**src/rtl/ddr_port_arbiter.sv**
```systemverilog
// ddr_port_arbiter: grants the shared cache-to-DDR port to the instruction or data side,
// counts beats of the granted transaction and closes the port when the burst completes.
module ddr_port_arbiter #(
   parameter int DATA_MAX_BURST        = 4,
   parameter int INSTRUCTION_MAX_BURST = 8,
   parameter int STARVATION_LIMIT      = 16
) (
   input  logic       clk_i,
   input  logic       rst_i,
   input  logic       instr_req_i,
   output logic       instr_gnt_o,
   output logic       instr_end_o,
   input  logic       data_req_i,
   input  logic       data_write_i,
   input  logic       data_single_i,
   output logic       data_gnt_o,
   output logic       data_end_o,
   input  logic       ddr_load_valid_i,
   input  logic       ddr_store_done_i,
   output logic       hold_o,
   output logic       instr_sel_o,
   output logic       single_trx_o,
   output logic [1:0] owner_o,
   output logic       busy_o
);
   localparam int MAX_BURST = DATA_MAX_BURST > INSTRUCTION_MAX_BURST ? DATA_MAX_BURST : INSTRUCTION_MAX_BURST;
   localparam int BW = $clog2(MAX_BURST) + 1;
   localparam int SW = $clog2(STARVATION_LIMIT + 1);
   typedef enum logic [1:0] {IDLE, GRANT, BUSY, DRAIN} state_t;
   state_t        state;
   logic [BW-1:0] beat_cnt;
   logic [BW-1:0] beat_target;
   logic [SW-1:0] starve_cnt;
   logic          write;
   logic          data_win;
   logic          beat;
   // A starved instruction request overrides the default data priority.
   assign data_win = data_req_i && !(instr_req_i && starve_cnt == SW'(STARVATION_LIMIT));
   assign beat     = write ? ddr_store_done_i : ddr_load_valid_i;
   assign busy_o   = state != IDLE;
   always_ff @(posedge clk_i or posedge rst_i) begin
      if (rst_i) begin
         state        <= IDLE;
         beat_cnt     <= '0;
         beat_target  <= '0;
         starve_cnt   <= '0;
         write        <= 1'b0;
         hold_o       <= 1'b1;
         owner_o      <= 2'b00;
         instr_sel_o  <= 1'b0;
         single_trx_o <= 1'b0;
         instr_gnt_o  <= 1'b0;
         data_gnt_o   <= 1'b0;
         instr_end_o  <= 1'b0;
         data_end_o   <= 1'b0;
      end else begin
         case (state)
            IDLE: if (data_req_i || instr_req_i) begin
               state        <= GRANT;
               owner_o      <= data_win ? 2'b10 : 2'b01;
               instr_sel_o  <= !data_win;
               single_trx_o <= data_win && data_single_i;
               write        <= data_win && data_write_i;
               beat_target  <= !data_win ? BW'(INSTRUCTION_MAX_BURST) : data_single_i ? BW'(1) : BW'(DATA_MAX_BURST);
               instr_gnt_o  <= !data_win;
               data_gnt_o   <= data_win;
               // data_win with instr_req_i implies starve_cnt is below the limit, so this saturates
               starve_cnt   <= !data_win ? '0 : instr_req_i ? starve_cnt + 1'b1 : starve_cnt;
            end
            GRANT: begin
               instr_gnt_o <= 1'b0;
               data_gnt_o  <= 1'b0;
               beat_cnt    <= '0;
               hold_o      <= 1'b0;
               state       <= BUSY;
            end
            BUSY: if (beat) begin
               beat_cnt <= beat_cnt + 1'b1;
               if (beat_cnt + 1'b1 == beat_target) begin
                  state       <= DRAIN;
                  hold_o      <= 1'b1;
                  instr_end_o <= instr_sel_o;
                  data_end_o  <= !instr_sel_o;
               end
            end
            DRAIN: begin
               instr_end_o  <= 1'b0;
               data_end_o   <= 1'b0;
               owner_o      <= 2'b00;
               instr_sel_o  <= 1'b0;
               single_trx_o <= 1'b0;
               state        <= IDLE;
            end
            default: state <= IDLE;
         endcase
      end
   end
endmodule

```
**config.mk**
```make
export PLATFORM = ihp-sg13g2
export DESIGN_NAME = ddr_port_arbiter
export DESIGN_NICKNAME = d
export VERILOG_FILES = /design/src/rtl/ddr_port_arbiter.sv
export SDC_FILE = /design/constraint.sdc
export NUM_CORES = 1
export LEC_CHECK = 0
export BUFFER_PORTS_ARGS = -buffer_cell sg13g2_buf_4
export CAP_MARGIN = 20
export CORE_MARGIN = 22
export CORE_UTILIZATION = 50
export DETAILED_ROUTE_END_ITERATION = 10
export PLACE_DENSITY = 0.72
export SKIP_LAST_GASP = 1
export SYNTH_ARGS = -nofsm -noshare
export SYNTH_HDL_FRONTEND = slang
export SYNTH_SLANG_ARGS = --single-unit
```
**constraint.sdc**
```tcl
create_clock -name clk_i -period 1.45 [get_ports clk_i]
set_clock_uncertainty 0.05 [all_clocks]
set_input_delay 0.145 -clock clk_i [delete_from_list [all_inputs] [get_ports clk_i]]
set_output_delay 0.145 -clock clk_i [all_outputs]
set_load 0.01 [all_outputs]
```
-- Word level (Yosys, flattened, before mapping)
Cells that the tools add are included.
W data, S select, Z words.
- output and inout port bits: 10
- input port bits: 8
- logic and storage cells: 76
- flip-flop bits (word level): 25
- mux-type cells: 30
- add/sub/neg operators: 2
- reductions and logical operators: 22
- equality and inequality tests: 9
- operator list (cell ; count):
    $pmux W1 S2 ; 7
    $reduce_and A3 Y1 ; 4
    $mux W1 ; 10
    $mux W2 ; 5
    $mux W5 ; 2
    $reduce_bool A2 Y1 ; 5
    $mux W4 ; 2
    $ne A2 B2 Y1 const B ; 4
    $pmux W2 S4 ; 1
    $pmux W4 S2 ; 1
    $reduce_and A2 Y1 ; 4
    $add A5 B1 Y5 const B ; 1
    $eq A5 B5 Y1 const B ; 1
    $add A4 B1 Y4 const B ; 1
    $eq A2 B2 Y1 const B ; 2
    $eq A4 B4 Y1 ; 1
    $logic_and A1 B1 Y1 ; 4
    $pmux W2 S2 ; 1
    $logic_not A1 Y1 ; 3
    $mux W3 ; 1
    $eq A2 B1 Y1 const B ; 1
    $logic_not A2 Y1 ; 1
    $logic_or A1 B1 Y1 ; 1

-- Depth between registers and ports, before layout
- depth after elaboration: 7
- gate-level depth with buffers: 7
- mapped depth without buffers: 5

-- Worst setup path after synthesis
OpenSTA, ideal clock, no wires.
- kind: register to register
- from: register beat_cnt[0]
- to: register data_end_o
- path buffers: 0
- arrival time: 0.911 ns
- path slack: 0.362 ns
- period minus slack after synthesis: 1.088 ns
- cell stages (with the launch flop): 6
- data required time: 1.273 ns
- cells stage by stage: dfrbpq_1 -> nand2_1 -> xnor2_1 -> a221oi_1 -> or4_1 -> nand3_1
- word-level cells in the longest chain between the ends: 4
- ends and longest elaborated chain (element ; RTL line ; text):
    start, declared ; 31 ; logic [BW-1:0] beat_cnt;
    start signal, assigned ; 78 ; beat_cnt <= beat_cnt + 1'b1;
    $add A4 B1 Y4 ; 79 ; if (beat_cnt + 1'b1 == beat_target) begin
    $eq A4 B4 Y1 ; 79 ;
    $ne A2 B2 Y1 (no line) ; -- ;
    $reduce_and A3 Y1 (no line) ; -- ;
    end signal, assigned ; 83 ; data_end_o <= !instr_sel_o;
    end, declared ; 17 ; output logic data_end_o,
No other way between the ends.
A chain may end at the register's enable or synchronous reset.

-- Worst setup path in the final report
- from: register beat_cnt[0]
- to: register instr_end_o
- word-level cells in the longest chain between the ends: 4
- ends and longest elaborated chain (element ; RTL line ; text):
    $add A4 B1 Y4 ; 79 ;
    $eq A4 B4 Y1 ; 79 ;
    $ne A2 B2 Y1 (no line) ; -- ;
    $reduce_and A3 Y1 (no line) ; -- ;
    end signal, assigned ; 82 ; instr_end_o <= instr_sel_o;
    end, declared ; 12 ; output logic instr_end_o,
No other way between the ends.

==> results by group <==
Setup path
  • Slowest-stage cell, CP: a221oi_1
  • CP startpoint kind: flop
  • R2R depth: 5
  • Largest delay share family, worst path: simple AND/OR/NAND/NOR gates
  • CP peak stage delay: about 0.33 ns
  • Critical-path cell list: nand2_1, xnor2_1, a221oi_1, or4_1, nand3_1
  • WP data required: between 1 and 1.5 ns
  • CP Capture Type: flop
  • Crit Path Class: reg2reg
  • Data arrival, critical path: between 1 and 1.5 ns
  • R2R Path Start: beat_cnt[0]$_DFFE_PP0P_
  • Crit Path Max Fanout: 8
  • RR Endpoint: instr_end_o$_DFFE_PP0P_
  • Bufs and invs on worst path: 0
  • R2r setup slk: 0.19 ns

Yosys
  • Synth area leaders: dfrbpq_1 51%, o21ai_1 6.1%, nand3_1 5.7%
  • Top-count cell post-synth: dfrbpq_1
  • Cell variety after synth: 25
  • Post-synth top flop: dfrbpq_1
  • Area share of the largest cell type after synthesis: about half
  • Syn Nets: roughly 150
  • Synthesized area: 2210 um2
  • Yosys reg bits: 23
  • Biggest area consumer among synthesized cells: dfrbpq_1
  • Gate Count Post-Synth: 141
  • Mean Syn Cell Area: 15.7 um2
  • Ys Warns: 1
  • Synth cell count leaders: 23 x dfrbpq_1, 15 x o21ai_1, 14 x nand3_1
  • Sequential area share after synthesis: about half

Power and ir drop
  • PwrDens: around 900 nW/um2
  • Worst VDD drop: approximately 6.5 mV
  • Leak: between 100 and 150 nW
  • Final Power: roughly 2.3 mW

Floorplan
  • Die H: approximately 110 um
  • Die area: 12,200 um2
  • Initial Util: 52.0%
  • Core area: between 4000 and 5000 um2
  • IO Pins: 18
  • Number of tapcells: 0
  • Die X: 111 um
  • Standard-cell rows: 17

Route
  • Top sig layer: Metal4
  • Routed WL per cell: 23.9 um
  • Final ANT Viol Nets: 0
  • Via density: roughly 6.4
  • Routed vias: between 1,000 and 1,500
  • Metal2 WL: 2160 um
  • Metal4 wire len: roughly 120 um
  • Final wirelength: 3960 um
  • First-pass iteration count of the detailed router: 4
  • DRT iter0 DRCs: 109
  • Detail Route Metal3 WL: ~1700 um
  • Remaining DRCs: 0

Min path
  • Hold endpoint: beat_target[0]$_DFFE_PP0P_
  • Hold wc startpoint: data_single_i
  • Hold Path Depth: 3
  • Hold Crit Class: in2reg

Global routing
  • Residual overflow from global routing: 0
  • Vias in the first global route: 1,072
  • GR Util All Layers: roughly 5%
  • Largest net degree at the start of global routing: 9
  • Initial antenna violation count: 0
  • Global-route wire length before repair: between 6000 and 7000 um

Clocking
  • Root buf cell: buf_2
  • Resize count post-CTS: 0
  • Clock slew at reported path FFs: around 0.07 ns
  • # clock sinks: 23
  • CTS tree: built
  • CTS Buffer Depth: 2
  • # Post-CTS Setup Buffers: 0
  • H-tree level count: 2
  • Post-CTS Hold Buffers: 0
  • Clock latency on the worst-skew pair: around 0.2 ns
  • CTS buffer count: 5

STA
  • Unrepaired setup endpoints after global routing: false
  • Max-slew violation count: 0
  • Max frequency: 791 MHz
  • Tmin final: between 1 and 1.5 ns
  • Final setup fails: 0
  • Setup_tns: 0 ns
  • Max transition margin: a little under nine tenths
  • Max-fanout violation count: 0
  • Worst-Margin Slew: between 0.3 and 0.4 ns
  • Post-route clock period utilization: between 80% and 90%
  • Hold violation total from the final report: 0

Final layout
  • Area occupied by multi-input gates: 982 um2
  • Fill count: ~250
  • Sequential Area: about 1100 um2
  • Ant diodes: 0
  • Fin nets: 175
  • P&R area growth vs syn: 13.7%
  • Share of post-route cells with drive strength above 1: approximately an eighth

Flow run
  • Max-Cap Viols: 0

Placement
  • GPL Wtd Cong: approximately 0.48
  • HPWL Detailed: slightly above 3000 um
  • # port buffers: 17

Status
  • Outcome: complete, no violations
## flip-flops by register name, summed over array words and instances, names as in the netlist
register and flops:
starve_cnt 5, beat_cnt 4, beat_target 3, owner_o 2, state 2, data_end_o 1, data_gnt_o 1, hold_o 1
instr_end_o 1, instr_gnt_o 1, single_trx_o 1, write 1
## how the worst max path moves through the flow
stage / slack (ns) / end / cells past startpoint / startpoint
floorplan: 0.36 / data_end_o$_DFFE_PP0P_ / 5 / beat_cnt[0]$_DFFE_PP0P_
global placement: 0.29 / data_end_o$_DFFE_PP0P_ / 5 / beat_cnt[0]$_DFFE_PP0P_
CTS: 0.20 / data_end_o$_DFFE_PP0P_ / 5 / beat_cnt[0]$_DFFE_PP0P_
detailed placement: 0.22 / data_end_o$_DFFE_PP0P_ / 5 / beat_cnt[0]$_DFFE_PP0P_
global route: 0.06 / instr_end_o$_DFFE_PP0P_ / 5 / beat_cnt[0]$_DFFE_PP0P_
finish: 0.19 / instr_end_o$_DFFE_PP0P_ / 5 / beat_cnt[0]$_DFFE_PP0P_
## worst min-delay path: stages
cell,delay (ns)
buf_4,0.06
nand2_1,0.04
o21ai_1,0.04
## power breakdown
part	switching (mW)	total, mW	internal [mW]
sequential	0.150	1.34	1.19
combinational	0.397	0.747	0.350
clock	0.133	0.204	0.0712
total	0.680	2.29	1.61
## layout by cell type, fill, tap and decap left out, drive strengths merged
master / netlist / final
a21o: 4 / 4
xor2: 3 / 3
nand2b: 1 / 1
xnor2: 2 / 2
a221oi: 1 / 1
mux2: 2 / 2
inv: 11 / 12
and3: 1 / 1
o21ai: 15 / 15
a21oi: 10 / 10
nand2: 12 / 12
a22oi: 3 / 3
nor2: 9 / 9
and2: 8 / 8
nor3: 4 / 4
or2: 2 / 2
nor4: 2 / 2
buf: 5 / 29
nand4: 3 / 3
or4: 2 / 2
nor2b: 4 / 4
nand3: 14 / 14
dfrbpq: 23 / 23
## per-layer routing
metal	vias to the layer above	track usage, %
Metal1	556	-
Metal2	482	12.7
Metal3	28	7.49
Metal4	0	0
Metal5	-	0
## logic make-up after synthesis
family	synth area share, %
buf+inv	4.75
mux	1.64
compound gates	14.7
xor+xnor	3.28
simple gates	24.8
flops	50.9
## area by class of cell
cell class | count | area share (%)
flip-flops and latches | 23 | 44.8
multi-input cells | 102 | 39.0
repair buffers | 24 | 11.8
inverters | 11 | 2.38
clock buffers | 5 | 1.80
clock inverters | 1 | 0.216
## metrics by stage
| stage | util [%] | setup slack [ns] | cells | hold WS, ns | instance area [um2] |
|---|---|---|---|---|---|
| after floorplan | - | 0.362 | 141 | 0.202 | 2210 |
| after global placement | 57.9 | 0.287 | 160 | 0.233 | 2470 |
| after detailed placement | 57.9 | 0.219 | 160 | 0.242 | 2470 |
| after CTS | 59.1 | 0.202 | 166 | 0.0575 | 2520 |
| after global routing | 59.1 | 0.0554 | 166 | 0.0423 | 2520 |
| final | 59.1 | 0.187 | 166 | 0.0633 | 2520 |
Power figures use the tool's default switching activity.
